Note: the PDK is modified. The flow below ran on IHP SG13G2 with a modified .lib file, in which the cells' delays, pin capacitances and power were randomly rescaled. The results are therefore not those of the original IHP SG13G2. The other PDK files (.lef, .gds, wire RC) are unchanged.

===== config.mk =====
export PLATFORM = ihp-sg13g2
export DESIGN_NAME = counter_cmd_arbiter
export DESIGN_NICKNAME = d
export VERILOG_FILES = /design/src/rtl/counter_cmd_arbiter.sv
export SDC_FILE = /design/constraint.sdc
export NUM_CORES = 1
export LEC_CHECK = 0
export BUFFER_PORTS_ARGS = -buffer_cell sg13g2_buf_4
export CAP_MARGIN = 20
export CORE_MARGIN = 24
export CORE_UTILIZATION = 54
export CTS_CLUSTER_DIAMETER = 50
export DETAILED_ROUTE_END_ITERATION = 7
export HOLD_SLACK_MARGIN = 0.12
export LIB_FILES = /design/modified/sg13g2_stdcell_typ_1p20V_25C.lib
export PLACE_DENSITY_LB_ADDON = 0.1
export SYNTH_ARGS = -nofsm -noshare
export SYNTH_HDL_FRONTEND = slang
export SYNTH_SLANG_ARGS = --single-unit

===== constraint.sdc =====
create_clock -name clk -period 2.4 [get_ports clk]
set_clock_uncertainty 0.05 [all_clocks]
set_input_delay 0.12 -clock clk [delete_from_list [all_inputs] [get_ports clk]]
set_output_delay 0.12 -clock clk [all_outputs]
set_load 0.1 [all_outputs]

===== src/rtl/counter_cmd_arbiter.sv =====
// Round-robin arbiter and command sequencer for a shared up/down/load counter.
// Each granted command drives ld/en/updn for an exact number of cycles, then reports the result.
module counter_cmd_arbiter #(
  parameter int WIDTH = 4,
  parameter int RPT_W = 8
) (
  input  logic             clk,
  input  logic             rst,
  input  logic             req0_valid,
  output logic             req0_ready,
  input  logic [1:0]       req0_mode,
  input  logic [RPT_W-1:0] req0_rpt,
  input  logic [WIDTH-1:0] req0_data,
  input  logic             req1_valid,
  output logic             req1_ready,
  input  logic [1:0]       req1_mode,
  input  logic [RPT_W-1:0] req1_rpt,
  input  logic [WIDTH-1:0] req1_data,
  input  logic [WIDTH-1:0] cnt_q,
  output logic             ld,
  output logic             updn,
  output logic             en,
  output logic [WIDTH-1:0] data,
  output logic             busy,
  output logic             done,
  output logic             done_id,
  output logic [WIDTH-1:0] result
);

  typedef enum logic [1:0] {IDLE, LOAD, RUN, DONE} state_t;

  state_t           state_q, state_d;
  logic             last_grant_q, last_grant_d;
  logic             id_q, id_d;
  logic [1:0]       mode_q, mode_d;
  logic [RPT_W-1:0] remain_q, remain_d;
  logic [WIDTH-1:0] data_q, data_d;

  logic             grant;
  logic             xfer;
  logic [1:0]       sel_mode;
  logic [RPT_W-1:0] sel_rpt;
  logic [WIDTH-1:0] sel_data;

  // A lone requester always wins; on contention the one not served last time wins.
  always_comb begin
    grant = req1_valid;
    if (req0_valid && req1_valid) begin
      grant = ~last_grant_q;
    end
    req0_ready = (state_q == IDLE) && req0_valid && !grant;
    req1_ready = (state_q == IDLE) && req1_valid && grant;
    xfer       = req0_ready || req1_ready;
    sel_mode   = grant ? req1_mode : req0_mode;
    sel_rpt    = grant ? req1_rpt  : req0_rpt;
    sel_data   = grant ? req1_data : req0_data;
  end

  always_comb begin
    state_d      = state_q;
    last_grant_d = last_grant_q;
    id_d         = id_q;
    mode_d       = mode_q;
    remain_d     = remain_q;
    data_d       = data_q;
    case (state_q)
      IDLE: begin
        if (xfer) begin
          id_d         = grant;
          last_grant_d = grant;
          mode_d       = sel_mode;
          remain_d     = sel_rpt;
          data_d       = sel_data;
          if (sel_mode[1]) begin
            state_d = LOAD;
          end else if (sel_rpt != '0) begin
            state_d = RUN;
          end else begin
            state_d = DONE;
          end
        end
      end
      LOAD: state_d = (remain_q != '0) ? RUN : DONE;
      RUN: begin
        remain_d = remain_q - 1'b1;
        if (remain_q == RPT_W'(1)) begin
          state_d = DONE;
        end
      end
      DONE:    state_d = IDLE;
      default: state_d = IDLE;
    endcase
  end

  always_ff @(posedge clk or negedge rst) begin
    if (!rst) begin
      state_q      <= IDLE;
      last_grant_q <= 1'b1;
      id_q         <= 1'b0;
      mode_q       <= '0;
      remain_q     <= '0;
      data_q       <= '0;
    end else begin
      state_q      <= state_d;
      last_grant_q <= last_grant_d;
      id_q         <= id_d;
      mode_q       <= mode_d;
      remain_q     <= remain_d;
      data_q       <= data_d;
    end
  end

  // Counter pins are zero outside the state that owns them.
  always_comb begin
    ld      = 1'b0;
    updn    = 1'b0;
    en      = 1'b0;
    data    = '0;
    done    = 1'b0;
    done_id = 1'b0;
    result  = '0;
    busy    = (state_q != IDLE);
    case (state_q)
      LOAD: begin
        ld   = 1'b1;
        data = data_q;
      end
      RUN: begin
        en   = 1'b1;
        updn = ~mode_q[0];
      end
      DONE: begin
        done    = 1'b1;
        done_id = id_q;
        result  = cnt_q;
      end
      default: ;
    endcase
  end

endmodule


===== ihp-sg13g2_excerpts/config.mk =====
# From ihp-sg13g2/config.mk (excerpt)
# A value set with ?= is a default, which the design's own settings replace.
export DONT_USE_CELLS += \
sg13g2_lgcp_1 \
sg13g2_sighold \
sg13g2_slgcp_1 \
sg13g2_dfrbp_2
export IO_PLACER_V ?= Metal2
export IO_PLACER_H ?= Metal3
export CORE_MARGIN ?= 17.5
export PLACE_DENSITY ?= 0.65
export MIN_ROUTING_LAYER    ?= Metal2
export MAX_ROUTING_LAYER    ?= Metal5

===== ihp-sg13g2_excerpts/tech.lef =====
# From ihp-sg13g2/lef/sg13g2_tech.lef (excerpt)
LAYER Metal2
  TYPE ROUTING ;
  DIRECTION VERTICAL ;
  PITCH 0.48 ;
  WIDTH 0.20 ;
END Metal2
LAYER Metal3
  TYPE ROUTING ;
  DIRECTION HORIZONTAL ;
  PITCH 0.42 ;
  WIDTH 0.20 ;
END Metal3
LAYER Metal4
  TYPE ROUTING ;
  DIRECTION VERTICAL ;
  PITCH 0.48 ;
  WIDTH 0.20 ;
END Metal4
LAYER Metal5
  TYPE ROUTING ;
  DIRECTION HORIZONTAL ;
  PITCH 0.42 ;
  WIDTH 0.20 ;
END Metal5
# From ihp-sg13g2/lef/sg13g2_stdcell.lef (excerpt)
SITE CoreSite
  CLASS CORE ;
  SIZE 0.48 BY 3.78 ;
END CoreSite

===== ihp-sg13g2_excerpts/setRC.tcl =====
# From ihp-sg13g2/setRC.tcl (excerpt)
# kohm/um and pF/um, for estimates until the routed wires are extracted.
set_layer_rc -layer Metal2 -resistance 2.53519E-03 -capacitance 1.69121E-04
set_layer_rc -layer Metal3 -resistance 1.54329E-03 -capacitance 1.82832E-04
set_layer_rc -layer Metal4 -resistance 6.31424E-04 -capacitance 1.66454E-04
set_layer_rc -layer Metal5 -resistance 6.84051E-04 -capacitance 8.57431E-05
set_wire_rc -signal -resistance 2.07259E-03 -capacitance 1.73072E-04
set_wire_rc -clock -resistance 2.48603E-03 -capacitance 1.44812E-04

===== ihp-sg13g2_excerpts/modified/cells.lib =====
/* modified .lib (not the original values) */
/* Excerpt of the modified library that the flow read. Cells: for some kinds of gate, the type with
   the most total area after synthesis of the first run. It also covers part of the worst setup path
   after synthesis of the first run. Some of that path's arcs have their delay table, with only the
   index points near the path's slews and loads. Where several tables fit an arc's edges, the
   slowest sets its delay; tables that set no delay on this path are left out. The other tables are
   samples, cut to their first index points. Other cells, attributes and tables are omitted. */
/* /design/modified/sg13g2_stdcell_typ_1p20V_25C.lib (modified) */
library (sg13g2_stdcell_typ_1p20V_25C) {
  delay_model : table_lookup;
  capacitive_load_unit (1,pf);
  leakage_power_unit : "1pW";
  time_unit : "1ns";
  voltage_unit : "1V";
  nom_voltage : 1.2;
  power_lut_template (POWER_7x7ds1) {
    variable_1 : input_transition_time;
    variable_2 : total_output_net_capacitance;
  }
  lu_table_template (TIMING_DELAY_7x7ds1) {
    variable_1 : input_net_transition;
    variable_2 : total_output_net_capacitance;
  }
  power_lut_template (passive_POWER_7x1ds1) {
    variable_1 : input_transition_time;
  }
  cell (sg13g2_a21o_1) {
    area : 12.7008;
    pin (X) {
      direction : "output";
      function : "((A1*A2)+B1)";
      max_capacitance : 0.3;
      timing () {
        related_pin : "B1";
        timing_sense : positive_unate;
        timing_type : combinational;
        when : "(A1 * !A2)";
        cell_rise (TIMING_DELAY_7x7ds1) {
          index_1 ("0.6408, 1.263");
          index_2 ("0.001, 0.0234");
          values ( \
            "0.142738, 0.210556", \
            "0.183456, 0.265594" \
          );
        }
      }
    }
    pin (A1) {
      direction : "input";
      capacitance : 0.00317957;
    }
    pin (A2) {
      direction : "input";
      capacitance : 0.00328459;
    }
    pin (B1) {
      direction : "input";
      capacitance : 0.00307901;
    }
  }
  cell (sg13g2_a221oi_1) {
    area : 14.5152;
    cell_leakage_power : 260.462;
    pin (Y) {
      direction : "output";
      function : "!((A1*A2)+(B1*B2)+C1)";
      max_capacitance : 0.3;
    }
    pin (A1) {
      direction : "input";
      capacitance : 0.00347086;
    }
    pin (A2) {
      direction : "input";
      capacitance : 0.00351289;
    }
    pin (B1) {
      direction : "input";
      capacitance : 0.0034217;
    }
    pin (B2) {
      direction : "input";
      capacitance : 0.00353409;
    }
    pin (C1) {
      direction : "input";
      capacitance : 0.0033414;
    }
  }
  cell (sg13g2_and2_1) {
    area : 9.072;
    cell_leakage_power : 167.884;
    pin (X) {
      direction : "output";
      function : "(A*B)";
      max_capacitance : 0.3;
      timing () {
        related_pin : "A";
        timing_sense : positive_unate;
        timing_type : combinational;
        cell_rise (TIMING_DELAY_7x7ds1) {
          index_1 ("0.0186, 0.0966");
          index_2 ("0.001, 0.0234");
          values ( \
            "0.0550269, 0.112118", \
            "0.0817444, 0.139643" \
          );
        }
      }
      internal_power () {
        related_pin : "B";
        rise_power (POWER_7x7ds1) {
          index_1 ("0.0186, 0.0966");
          index_2 ("0.001, 0.0234");
          values ( \
            "0.00500616, 0.005264", \
            "0.00484822, 0.00507903" \
          );
        }
      }
    }
    pin (A) {
      direction : "input";
      capacitance : 0.00272054;
    }
    pin (B) {
      direction : "input";
      capacitance : 0.00271365;
    }
  }
  cell (sg13g2_buf_1) {
    area : 7.2576;
    cell_leakage_power : 196.364;
    pin (X) {
      direction : "output";
      function : "A";
      max_capacitance : 0.3;
      timing () {
        related_pin : "A";
        timing_sense : positive_unate;
        timing_type : combinational;
        cell_rise (TIMING_DELAY_7x7ds1) {
          index_1 ("0.0186, 0.0966");
          index_2 ("0.001, 0.0234");
          values ( \
            "0.0442338, 0.10263", \
            "0.0738471, 0.132813" \
          );
        }
      }
    }
    pin (A) {
      direction : "input";
      capacitance : 0.00228602;
    }
  }
  cell (sg13g2_dfrbpq_1) {
    area : 48.9888;
    cell_leakage_power : 995.506;
    pin (Q) {
      direction : "output";
      function : "IQ";
      max_capacitance : 0.3;
      timing () {
        related_pin : "CLK";
        timing_sense : non_unate;
        timing_type : rising_edge;
        cell_fall (TIMING_DELAY_7x7ds1) {
          index_1 ("0.0186, 0.0966");
          index_2 ("0.001, 0.0234, 0.039");
          values ( \
            "0.148114, 0.200753, 0.233982", \
            "0.184218, 0.236979, 0.270339" \
          );
        }
      }
    }
    pin (CLK) {
      direction : "input";
      capacitance : 0.00235423;
      internal_power () {
        rise_power (passive_POWER_7x1ds1) {
          index_1 ("0.0186, 0.0966");
          values ( \
            "0.0101631, 0.00980766" \
          );
        }
      }
    }
    pin (D) {
      direction : "input";
      capacitance : 0.00120668;
    }
    pin (RESET_B) {
      direction : "input";
      capacitance : 0.00432366;
    }
    ff (IQ,IQN) {
      clear : "RESET_B'";
      clocked_on : "CLK";
      next_state : "D";
    }
  }
  cell (sg13g2_inv_1) {
    area : 5.4432;
    cell_leakage_power : 69.9336;
    pin (Y) {
      direction : "output";
      function : "!(A)";
      max_capacitance : 0.3;
      timing () {
        related_pin : "A";
        timing_sense : negative_unate;
        timing_type : combinational;
        cell_fall (TIMING_DELAY_7x7ds1) {
          index_1 ("0.0966, 0.174");
          index_2 ("0.0648, 0.108, 0.18, 0.3");
          values ( \
            "0.175201, 0.253385, 0.38354, 0.600579", \
            "0.213084, 0.293539, 0.423953, 0.640722" \
          );
        }
      }
    }
    pin (A) {
      direction : "input";
      capacitance : 0.00295347;
    }
  }
  cell (sg13g2_mux2_1) {
    area : 18.144;
    cell_leakage_power : 337.484;
    pin (X) {
      direction : "output";
      function : "(!S*A0)+(S*A1)";
      max_capacitance : 0.3;
      timing () {
        related_pin : "A0";
        timing_sense : positive_unate;
        timing_type : combinational;
        cell_rise (TIMING_DELAY_7x7ds1) {
          index_1 ("0.0186, 0.0966");
          index_2 ("0.001, 0.0234");
          values ( \
            "0.0785401, 0.148746", \
            "0.113845, 0.184382" \
          );
        }
      }
      internal_power () {
        related_pin : "S";
        rise_power (POWER_7x7ds1) {
          index_1 ("0.0186, 0.0966");
          index_2 ("0.001, 0.0234, 0.039");
          values ( \
            "0.00608144, 0.00633644, 0.00635486", \
            "0.00602024, 0.00626231, 0.00630144" \
          );
        }
      }
    }
    pin (A0) {
      direction : "input";
      capacitance : 0.00236347;
    }
    pin (A1) {
      direction : "input";
      capacitance : 0.00245192;
    }
    pin (S) {
      direction : "input";
      capacitance : 0.00429276;
    }
  }
  cell (sg13g2_nand2_1) {
    area : 7.2576;
    cell_leakage_power : 108.869;
    pin (Y) {
      direction : "output";
      function : "!(A*B)";
      max_capacitance : 0.3;
      timing () {
        related_pin : "A";
        timing_sense : negative_unate;
        timing_type : combinational;
        cell_rise (TIMING_DELAY_7x7ds1) {
          index_1 ("0.0186, 0.0966");
          index_2 ("0.001, 0.0234, 0.039");
          values ( \
            "0.0261257, 0.0998893, 0.14961", \
            "0.0502614, 0.14894, 0.200435" \
          );
        }
      }
    }
    pin (A) {
      direction : "input";
      capacitance : 0.00259734;
    }
    pin (B) {
      direction : "input";
      capacitance : 0.00268031;
    }
  }
  cell (sg13g2_nor2_1) {
    area : 7.2576;
    cell_leakage_power : 110.288;
    pin (Y) {
      direction : "output";
      function : "!(A+B)";
      max_capacitance : 0.3;
      timing () {
        related_pin : "A";
        timing_sense : negative_unate;
        timing_type : combinational;
        cell_rise (TIMING_DELAY_7x7ds1) {
          index_1 ("0.0186, 0.0966, 0.174, 0.3294, 0.6408");
          index_2 ("0.001, 0.0234, 0.039, 0.0648, 0.108, 0.18");
          values ( \
            "0.0587271, 0.242084, 0.367774, 0.575231, 0.922712, 1.50163", \
            "0.0918548, 0.285656, 0.411769, 0.620066, 0.967985, 1.54713", \
            "0.109855, 0.323674, 0.451396, 0.659828, 1.00807, 1.58781", \
            "0.131887, 0.39055, 0.527255, 0.740419, 1.08973, 1.66947", \
            "0.158442, 0.496626, 0.656029, 0.89035, 1.25339, 1.83757" \
          );
        }
      }
    }
    pin (A) {
      direction : "input";
      capacitance : 0.00294946;
    }
    pin (B) {
      direction : "input";
      capacitance : 0.00283149;
    }
  }
  cell (sg13g2_o21ai_1) {
    area : 9.072;
    cell_leakage_power : 153.234;
    pin (Y) {
      direction : "output";
      function : "!((A1+A2)*B1)";
      max_capacitance : 0.3;
      timing () {
        related_pin : "A1";
        timing_sense : negative_unate;
        timing_type : combinational;
        cell_rise (TIMING_DELAY_7x7ds1) {
          index_1 ("0.0186, 0.0966");
          index_2 ("0.001, 0.0234");
          values ( \
            "0.078873, 0.26388", \
            "0.112511, 0.302118" \
          );
        }
      }
    }
    pin (A1) {
      direction : "input";
      capacitance : 0.00333783;
    }
    pin (A2) {
      direction : "input";
      capacitance : 0.00330719;
    }
    pin (B1) {
      direction : "input";
      capacitance : 0.00317753;
    }
  }
  cell (sg13g2_or4_1) {
    area : 14.5152;
    cell_leakage_power : 163.824;
    pin (X) {
      direction : "output";
      function : "(A+B+C+D)";
      max_capacitance : 0.3;
      timing () {
        related_pin : "A";
        timing_sense : positive_unate;
        timing_type : combinational;
        cell_rise (TIMING_DELAY_7x7ds1) {
          index_1 ("0.0186, 0.0966, 0.174");
          index_2 ("0.001, 0.0234");
          values ( \
            "0.072954, 0.148166", \
            "0.11948, 0.194527", \
            "0.151631, 0.228012" \
          );
        }
      }
    }
    pin (A) {
      direction : "input";
      capacitance : 0.00282076;
    }
    pin (B) {
      direction : "input";
      capacitance : 0.00272189;
    }
    pin (C) {
      direction : "input";
      capacitance : 0.00268619;
    }
    pin (D) {
      direction : "input";
      capacitance : 0.0025967;
    }
  }
  cell (sg13g2_xnor2_1) {
    area : 14.5152;
    cell_leakage_power : 338.895;
    pin (Y) {
      direction : "output";
      function : "!(A^B)";
      max_capacitance : 0.3;
      timing () {
        related_pin : "A";
        timing_sense : non_unate;
        timing_type : combinational;
        cell_rise (TIMING_DELAY_7x7ds1) {
          index_1 ("0.0186, 0.0966, 0.174");
          index_2 ("0.001, 0.0234, 0.039");
          values ( \
            "0.0707149, 0.24234, 0.359251", \
            "0.106519, 0.284158, 0.401543", \
            "0.128761, 0.320277, 0.438676" \
          );
        }
      }
    }
    pin (A) {
      direction : "input";
      capacitance : 0.00590288;
    }
    pin (B) {
      direction : "input";
      capacitance : 0.00534273;
    }
  }
}

Results with the modified .lib:
### Use of the excerpt's cells after synthesis of the first run

Cells by type
* dfrbpq_1: count 17, area of all instances 832.8 sq um
* mux2_1: count 11, area of all instances 199.6 sq um
* and2_1: count 15, area of all instances 136.1 sq um
* o21ai_1: count 13, area of all instances 117.9 sq um
* a221oi_1: count 6, area of all instances 87.1 sq um
* nor2_1: count 11, area of all instances 79.8 sq um
* nand2_1: count 6, area of all instances 43.5 sq um
* inv_1: count 6, area of all instances 32.7 sq um
* buf_1: count 4, area of all instances 29.0 sq um
* a21o_1: count 2, area of all instances 25.4 sq um
* or4_1: count 1, area of all instances 14.5 sq um
* xnor2_1: count 1, area of all instances 14.5 sq um
* other types (19): count 47, area of all instances 526.1 sq um
* all cells: count 140, area of all instances 2139.1 sq um

### Slew, load and delay along the worst setup path after synthesis of the first run

Ideal clock, no wire load.

* path kind: reg-to-reg
* launch clock arrival: 0.0000 ns

Arcs
* dfrbpq_1: arc CLK->Q, transitions rise->fall, input slew 0.0000 ns, load 0.0221 pF, cell delay 0.1890 ns
* nor2_1: arc A->Y, transitions fall->rise, input slew 0.0719 ns, load 0.0093 pF, cell delay 0.1518 ns
* inv_1: arc A->Y, transitions rise->fall, input slew 0.1419 ns, load 0.1094 pF, cell delay 0.2794 ns
* nor2_1: arc A->Y, transitions fall->rise, input slew 0.2771 ns, load 0.1032 pF, cell delay 1.0231 ns
* a21o_1: arc B1->X, transitions rise->rise, input slew 1.1910 ns, load 0.0012 pF, cell delay 0.1795 ns

* arrival: 1.8228 ns
* data required time: 2.2300 ns
* path slack: 0.4072 ns

Results with the modified .lib:
==> results of run 1 <==
## logic make-up after synthesis
logic type	after synthesis	synth area share
AND/OR/NAND/NOR	63	0.2842
buffers and inverters	14	0.05598
XOR/XNOR	1	0.006786
AO/OA/AOI/OAI	33	0.1611
multiplexers	12	0.1026
flip-flops	17	0.3893
## synth_stat cells, types with 2 or more instances
| cell | instances | area [um2] |
|---|---|---|
| nor3_1 | 3 | 27.22 |
| inv_1 | 6 | 32.66 |
| o21ai_1 | 13 | 117.9 |
| a21oi_1 | 9 | 81.65 |
| nand3_1 | 2 | 18.14 |
| nor3_2 | 3 | 48.99 |
| a221oi_1 | 6 | 87.09 |
| nand2b_1 | 3 | 27.22 |
| and3_1 | 3 | 38.10 |
| a22oi_1 | 3 | 32.55 |
| nand3b_1 | 2 | 25.40 |
| nor4_1 | 5 | 54.43 |
| and2_1 | 15 | 136.1 |
| buf_1 | 4 | 29.03 |
| mux2_1 | 11 | 199.6 |
| nor2_1 | 11 | 79.83 |
| dfrbpq_1 | 17 | 832.8 |
| a21o_1 | 2 | 25.40 |
| nand2_1 | 6 | 43.55 |
| nor2b_1 | 5 | 45.36 |
## per-stage QoR
step,power [mW],utilization,hold WS (ns),worst slack [ns]
after floorplan,1.157,-,0.1631,0.4072
after global placement,1.321,0.7524,0.2146,1.113
after detailed placement,1.349,0.7524,0.2247,1.014
after CTS,1.478,0.7801,0.1331,1.019
after global routing,1.568,0.7801,0.1263,0.8819
final,1.474,0.7801,0.1298,1.006
## worst max-delay path: cells and delay by family (launching register included)
kind	cells	cell delay, ns
simple gates	3	0.61
flops	1	0.24
compound gates	1	0.09
buf+inv	2	0.28
## cells in the final DEF, fill, tap and decap left out, drive strengths merged, types with 3 or more instances in the layout
cell and n:
nor3 6, o21ai 13, and3 3, nor4 5, a221oi 6, dfrbpq 17
nand2 6, buf 67, a22oi 3, nor2b 6, nand2b 4, mux2 12
nor2 12, and2 15, inv 7, a21oi 9
## path summary, 6_finish.rpt
kind | start | endpoint | slack [ns] | cells after the start
max | state_q[0] | state_q[0] | 1.01 | 6
min | req0_rpt[6] | remain_q[6] | 0.13 | 3
max reg2reg | state_q[0] | state_q[0] | 1.01 | 6
min reg2reg | remain_q[5] | remain_q[5] | 0.23 | 2
max in group asynchronous | rst | remain_q[4] | 1.65 | 3
min in group asynchronous | rst | id_q | 0.41 | 2
## power by group through the flow
| stage | logic (mW) | clock network [mW] | registers (mW) |
|---|---|---|---|
| final | 0.736 | 0.127 | 0.611 |
| after global routing | 0.796 | 0.147 | 0.625 |
| after CTS | 0.738 | 0.131 | 0.610 |
| after floorplan | 0.564 | 0 | 0.594 |
| after global placement | 0.712 | 0 | 0.609 |
| after detailed placement | 0.735 | 0 | 0.615 |
## registers in the layout, summed over array words and instances, names as in the netlist
register,cells
mode_q,1
id_q,1
data_q,4
remain_q,8
last_grant_q,1
state_q,2
## cell type report
class                   count  area share
multi-input cells         109      0.4000
inverters                   7     0.01468
clock buffers               8     0.02446
repair buffers             61      0.2801
flip-flops and latches     17      0.2807
## metal layers
layer	share of wire	up-vias	global-route usage	wire length, um
Metal5	0	-	0	0
Metal4	0.031	0	0.001551	175
Metal3	0.46	41	0.1054	2588
Metal2	0.51	570	0.1652	2869
Metal1	-	634	-	-
## repair_timing
item                      4_1_cts  5_1_grt
gates resized for setup         0        0
hold buffers                    2        0
hold endpoints to repair        3        0
==> flow_summary_export.csv, run 1 <==
group,metric,value,unit
die,core_area,3803,um2
global_route,grt_pass1_vias,1303,
timing,maxSlewViolCount,0,
cts,cts.clk_slew.worst_paths,0.05,ns
worst_setup_path,path_cells,"nand2b_2 -> inv_4 -> nor3_2 -> buf_1 -> nand2b_1 -> o21ai_1",
finish,regArea,832.8,um2
cts,clk_latency,0.16,ns
worst_setup_path,cp_slowest_stage_delay,0.32,ns
power,cellPowerDensity,496.8,nW/um2
global_route,grt_max_degree,9,
worst_setup_path,cp_slowest_cell,"nor3_2",
worst_setup_path,worstPathArrival,1.38,ns
detailed_routing,dr.pass1.iters,5,
cts,htreeDepth,2,
finish,final_area,2967,um2
cts,cts_tree,"built",
placement,placed_area,2861,um2
synth,ys_ff_latch,17,
placement,place_inst,192,
die,ioPinCount,52,
synth,syn-num-nets,176,
worst_setup_path,crit_required,2.39,ns
run,maxCapViolCount,0,
detailed_routing,detail-route-antenna-nets,0,
cts,cts_buffer_depth,2,
timing,fin_setup_tns,0,ns
cts,cts_root_buffer,"buf_2",
detailed_routing,wl,5633,um
die,die_w,110.9,um
placement,gp_congestion,0.5487,
placement,hpwl,4760,um
synth,yosysSeqAreaShare,0.3893,
synth,yosysUniqueCellTypes,31,
placement,io_buffers,51,
finish,stdcell_count,202,
global_route,track_usage,0.06620,
timing,fin_crit_sh,0.5807,
die,tapCellCount,0,
synth,postSynthCellCount,140,
global_route,grt_pass1_wl,8834,um
detailed_routing,vias_per_cell,6.163,
timing,rsz0062_at_grt,"no",
finish,multiInputGateArea,1187,um2
power,p_leak,135.7,nW
worst_setup_path,cp-start-kind,"register",
worst_setup_path,critPathKind,"reg -> reg",
die,die_height,110.9,um
detailed_routing,initialDrtViolationCount,135,
finish,nFillCells,163,
power,peakVddDrop,3.913,mV
worst_setup_path,crit_fanout,8,
timing,worst_pin_slew,0.4284,ns
synth,synth.avg_cell_area,15.28,um2
finish,area_growth,38.68,%
die,dieArea,12310,um2
cts,postCtsSetupRepairBufs,0,
global_route,grt.overflow.total,0,
timing,relSlewSlack,0.8292,
detailed_routing,drc_errors,0,
cts,cts_made_buffers,5,
power,power.switching,0.6241,mW
finish,drive_above_1_share,0.3366,
power,combPwrFrac,0.499,
timing,hold_violations,0,
detailed_routing,wire_per_inst,27.89,um
power,p_int,0.8496,mW
timing,max_freq,717.5,MHz
finish,layout.nets,237,
synth,synth_ff_type,"dfrbpq_1",
power,swShare,0.4234,
finish,n_antenna_cell,0,
die,start_util,0.5625,
die,fp-row-count,16,
timing,drv_fanout,0,
timing,min_period,1.394,ns
detailed_routing,num_vias,1245,
timing,setup_viol,0,
power,power_frac_clock,0.086,
synth,syn_area,2139,um2
synth,yosys_warnings,1,
global_route,antenna_found_initial,0,
worst_setup_path,endpoint_kind,"register",
power,p_seq_frac,0.415,
outcome,status,"complete, no violations",
hold_path,hold_path_class,"in -> reg",
cts,cts.sinks,17,
(Power assumes the default switching activity.)
==> run 2: changes to the inputs <==
--- a/config.mk
+++ b/config.mk
@@ -8,7 +8,7 @@
 export BUFFER_PORTS_ARGS = -buffer_cell sg13g2_buf_4
 export CAP_MARGIN = 20
 export CORE_MARGIN = 24
-export CORE_UTILIZATION = 54
+export CORE_UTILIZATION = 50
 export CTS_CLUSTER_DIAMETER = 50
 export DETAILED_ROUTE_END_ITERATION = 7
 export HOLD_SLACK_MARGIN = 0.12
==> constraint.sdc (replaced) <==
create_clock -name clk -period 1.3 [get_ports clk]
set_clock_uncertainty 0.05 [all_clocks]
set_input_delay 0.065 -clock clk [delete_from_list [all_inputs] [get_ports clk]]
set_output_delay 0.065 -clock clk [all_outputs]
set_load 0.1 [all_outputs]
Results with the modified .lib:
==> flow_summary_export.csv, run 2 (synthesis gave the netlist of run 1 again) <==
group,metric,value,unit
finish,drive_above_1_share,0.3611,
detailed_routing,wl_metal2,3240,um
detailed_routing,wl,6078,um
timing,fin_crit_sh,0.9381,
cts,postCtsSetupRepairBufs,0,
timing,min_period,1.220,ns
global_route,track_usage,0.06522,
finish,nFillCells,149,
power,combPwrFrac,0.512,
worst_setup_path,critPathKind,"in -> out",
worst_setup_path,cp-start-kind,"input pin",
detailed_routing,drc_errors,0,
finish,area_growth,49.28,%
die,core_area,3948,um2
die,die_w,113.4,um
detailed_routing,num_vias,1306,
cts,cts_root_buffer,"buf_2",
placement,io_buffers,51,
timing,maxSlewViolCount,0,
cts,cts_made_buffers,5,
die,die_height,113.4,um
global_route,grt_pass1_vias,1355,
finish,regArea,834.6,um2
timing,drv_fanout,0,
global_route,grt_pass1_wl,8906,um
finish,final_common_cell,"buf_4",
finish,multiInputGateArea,1208,um2
placement,hpwl,4760,um
finish,layout.nets,251,
placement,gp_congestion,0.5131,
die,ioPinCount,52,
global_route,grt.overflow.total,0,
power,p_seq_frac,0.402,
die,dieArea,12860,um2
power,swShare,0.4283,
worst_setup_path,crit_fanout,8,
hold_path,hold_path_class,"in -> reg",
run,maxCapViolCount,0,
cts,cts_tree,"built",
timing,rsz0062_at_grt,"no",
timing,fin_setup_tns,0,ns
detailed_routing,initialDrtViolationCount,131,
global_route,antenna_found_initial,0,
detailed_routing,dr.pass1.iters,4,
detailed_routing,wl_metal4,226,um
global_route,grt_max_degree,9,
power,power.switching,1.209,mW
timing,worst_pin_slew,0.2489,ns
die,start_util,0.5418,
timing,relSlewSlack,0.9007,
power,power_frac_clock,0.085,
finish,layout_common_cells,"buf_4 (51), dfrbpq_1 (16), o21ai_1 (13), dlygate4sd3_1 (13)",
detailed_routing,wl_metal3,2611,um
power,p_int,1.614,mW
power,peakVddDrop,6.154,mV
power,p_leak,135.2,nW
outcome,status,"complete, no violations",
finish,final_util,0.8088,
power,cellPowerDensity,884.3,nW/um2
detailed_routing,wire_per_inst,28.14,um
detailed_routing,vias_per_cell,6.046,
cts,htreeDepth,2,
cts,cts.sinks,17,
finish,largest_reg_flops,8,
finish,largestRegisters,"remain_q (8), data_q (4), state_q (2)",
cts,cts_buffer_depth,2,
finish,top_register,"remain_q",
worst_setup_path,endpoint_kind,"output port",
cts,cts.clk_slew.worst_paths,0.05,ns
die,fp-row-count,16,
worst_setup_path,worstPathArrival,1.10,ns
timing,hold_violations,0,
timing,max_freq,819.9,MHz
finish,n_antenna_cell,0,
timing,setup_viol,0,
detailed_routing,detail-route-antenna-nets,0,
worst_setup_path,crit_required,1.19,ns
cts,clk_latency,0.17,ns
die,tapCellCount,0,
## run 2: cell type report
class	instances	share of cell area
Multi-Input combinational cell	109	0.3784
Inverter	7	0.01420
Sequential cell	17	0.2614
Clock buffer	8	0.02273
Timing Repair Buffer	75	0.3233
## run 2: power by group through the flow
stage | registers [mW] | logic, mW | clock network, mW
4_1_cts | 1.13 | 1.43 | 0.243
2_1_floorplan | 1.10 | 1.05 | 0
5_1_grt | 1.16 | 1.55 | 0.269
3_5_place_dp | 1.14 | 1.40 | 0
3_3_place_gp | 1.13 | 1.36 | 0
6_report | 1.14 | 1.45 | 0.241
## run 2: final timing paths
path	depth (start not counted)	endpoint	startpoint	slack [ns]
max	6	req0_ready	req0_valid	0.08
min	4	last_grant_q	req1_valid	0.13
max reg2reg	6	remain_q[0]	state_q[0]	0.17
min reg2reg	1	id_q	id_q	0.24
max in group asynchronous	3	data_q[2]	rst	0.59
min in group asynchronous	2	state_q[0]	rst	0.36
## run 2: per-stage QoR
step	hold WS [ns]	setup WS (ns)	total power, mW	std cells	area, um2
detailed placement	0.2054	0.1243	2.542	195	2905
global route	0.1204	0.03486	2.974	216	3193
global placement	0.2046	0.1948	2.486	195	2905
floorplan	0.1081	-0.1094	2.153	140	2161
finish	0.1291	0.08041	2.824	216	3193
CTS	0.1215	0.01500	2.803	211	3108
## run 2: layer usage
layer,vias to the layer above,GRT usage,share of wire
Metal5,-,0,0
Metal4,0,0.0007463,0.037
Metal3,40,0.09774,0.43
Metal2,604,0.1713,0.53
Metal1,662,-,-
## run 2: timing repair
| item | in CTS | in global routing |
|---|---|---|
| endpoints found under the hold margin | 10 | 4 |
| resized for setup | 0 | 1 |
| hold buffers | 8 | 5 |
| setup endpoints to repair | 0 | 1 |
## run 2: critical path, stage by stage
cell and delay [ns]:
dlygate4sd3_1 0.31, buf_4 0.09, nand2b_1 0.15, and2_1 0.20, nor2_2 0.12, buf_4 0.17
==> run 3: changes to the inputs <==
==> constraint.sdc (replaced) <==
create_clock -name clk -period 1.3 [get_ports clk]
set_clock_uncertainty 0.05 [all_clocks]
set_input_delay 0.065 -clock clk [delete_from_list [all_inputs] [get_ports clk]]
set_output_delay 0.065 -clock clk [all_outputs]
set_load 0.005 [all_outputs]
Results with the modified .lib:
==> flow_summary_export.csv, run 3 (synthesis gave the netlist of run 1 again) <==
group,metric,value,unit
global_route,grt_max_degree,9,
finish,final_area,3139,um2
detailed_routing,wire_per_inst,26.33,um
timing,max_freq,845.4,MHz
die,core_area,3948,um2
finish,final_common_cell,"buf_4",
worst_setup_path,crit_required,1.19,ns
power,power.switching,0.7551,mW
power,combPwrFrac,0.420,
die,tapCellCount,0,
cts,cts_made_buffers,5,
detailed_routing,wl,5634,um
global_route,track_usage,0.06270,
die,dieArea,12860,um2
timing,maxSlewViolCount,0,
finish,layout.nets,249,
timing,hold_ws,0.1227,ns
power,cellPowerDensity,748.6,nW/um2
placement,gp_congestion,0.5288,
detailed_routing,wl_metal4,179,um
timing,setup_viol,0,
hold_path,hold_path_class,"in -> reg",
finish,largest_reg_flops,8,
finish,area_growth,46.73,%
die,die_w,113.4,um
detailed_routing,drc_errors,0,
die,start_util,0.5418,
worst_setup_path,cp_slowest_cell,"dfrbpq_1",
timing,hold_violations,0,
cts,cts.clk_slew.worst_paths,0.05,ns
finish,top_register,"remain_q",
power,p_int,1.594,mW
cts,cts.sinks,17,
detailed_routing,detail-route-antenna-nets,0,
die,die_height,113.4,um
placement,preCtsSetupSlack,0.1858,ns
cts,clk_latency,0.17,ns
worst_setup_path,worstPathArrival,1.07,ns
timing,fin_setup_tns,0,ns
finish,drive_above_1_share,0.3224,
cts,cts_buffer_depth,2,
timing,rsz0062_at_grt,"no",
placement,hpwl,4493,um
timing,worst_pin_slew,0.2609,ns
cts,htreeDepth,2,
placement,io_buffers,51,
detailed_routing,vias_per_cell,5.944,
power,power.total,2.350,mW
power,p_seq_frac,0.479,
placement,placed_area,2883,um2
worst_setup_path,path_cells,"nand2b_1 -> nand2_2 -> nor2_1 -> buf_4",
die,fp-row-count,16,
global_route,grt_pass1_wl,8676,um
worst_setup_path,endpoint_kind,"output port",
power,power_frac_clock,0.101,
worst_setup_path,cp-start-kind,"register",
power,peakVddDrop,19.00,mV
timing,fin_crit_sh,0.9099,
worst_setup_path,cp_slowest_stage_delay,0.21,ns
run,maxCapViolCount,0,
finish,layout_common_cells,"buf_4 (51), dfrbpq_1 (17), and2_1 (15), o21ai_1 (13)",
finish,largestRegisters,"remain_q (8), data_q (4), state_q (2)",
detailed_routing,dr.pass1.iters,4,
die,ioPinCount,52,
finish,n_antenna_cell,0,
detailed_routing,initialDrtViolationCount,175,
power,p_leak,135.7,nW
global_route,grt_pass1_vias,1346,
detailed_routing,wl_metal3,2517,um
detailed_routing,num_vias,1272,
power,swShare,0.3214,
finish,stdcell_count,214,
global_route,grt.overflow.total,0,
finish,final_util,0.7950,
cts,cts_tree,"built",
timing,relSlewSlack,0.8959,
worst_setup_path,crit_fanout,7,
timing,setup_ws,0.1171,ns
global_route,antenna_found_initial,0,
hold_path,holdPathStages,4,
timing,min_period,1.183,ns
cts,cts_root_buffer,"buf_2",
timing,drv_fanout,0,
worst_setup_path,r2r_cells,7,
worst_setup_path,critPathKind,"reg -> out",
outcome,status,"complete, no violations",
placement,place_inst,195,
detailed_routing,wl_metal2,2938,um
==> run 3: changes by cell type in the layout (fill, tap and decap cells not counted), sizes merged <==
cell	before	now
dlygate4sd3	13	11
==> run 3: repair_timing <==
| action | 4_1_cts | 5_1_grt |
|---|---|---|
| gates resized for setup | 0 | 1 |
| endpoints found under the hold margin | 11 | 1 |
| setup endpoints to repair | 0 | 1 |
| setup buffers | 0 | 0 |
| hold buffers | 10 | 1 |
==> run 3: worst paths after layout <==
kind / end / slack [ns] / startpoint
max in group asynchronous: data_q[3] / 0.63 / rst
max: req1_ready / 0.12 / last_grant_q
min: remain_q[2] / 0.12 / req1_rpt[2]
min reg2reg: remain_q[5] / 0.23 / remain_q[5]
min in group asynchronous: id_q / 0.34 / rst
max reg2reg: remain_q[4] / 0.14 / state_q[0]
==> run 3: layout make-up <==
class	instances	area [um2]
Multi-Input combinational cell	109	1190
Timing Repair Buffer	73	999.7
Sequential cell	17	832.8
Fill cell	168	809.2
Clock buffer	8	72.58
Inverter	7	43.55
==> run 3: routing by layer <==
layer	vias to the layer above	part of all wire	global-route usage
Metal4	0	0.032	0
Metal2	580	0.52	0.1578
Metal3	36	0.45	0.09974
Metal5	-	0	0
Metal1	656	-	-
==> run 3: worst max-delay path, delay by kind of cell, from the launching register on <==
kind | cells | cell delay (ns)
and+or+nand+nor | 3 | 0.56
DFF | 1 | 0.21
buffers and inverters | 1 | 0.13
==> run 3: power groups by stage <==
stage / logic (mW) / clock network (mW) / registers (mW)
finish: 0.986 / 0.237 / 1.13
global route: 1.10 / 0.261 / 1.15
CTS: 0.978 / 0.241 / 1.13
detailed placement: 0.953 / 0 / 1.14
global placement: 0.926 / 0 / 1.12
floorplan: 0.622 / 0 / 1.10
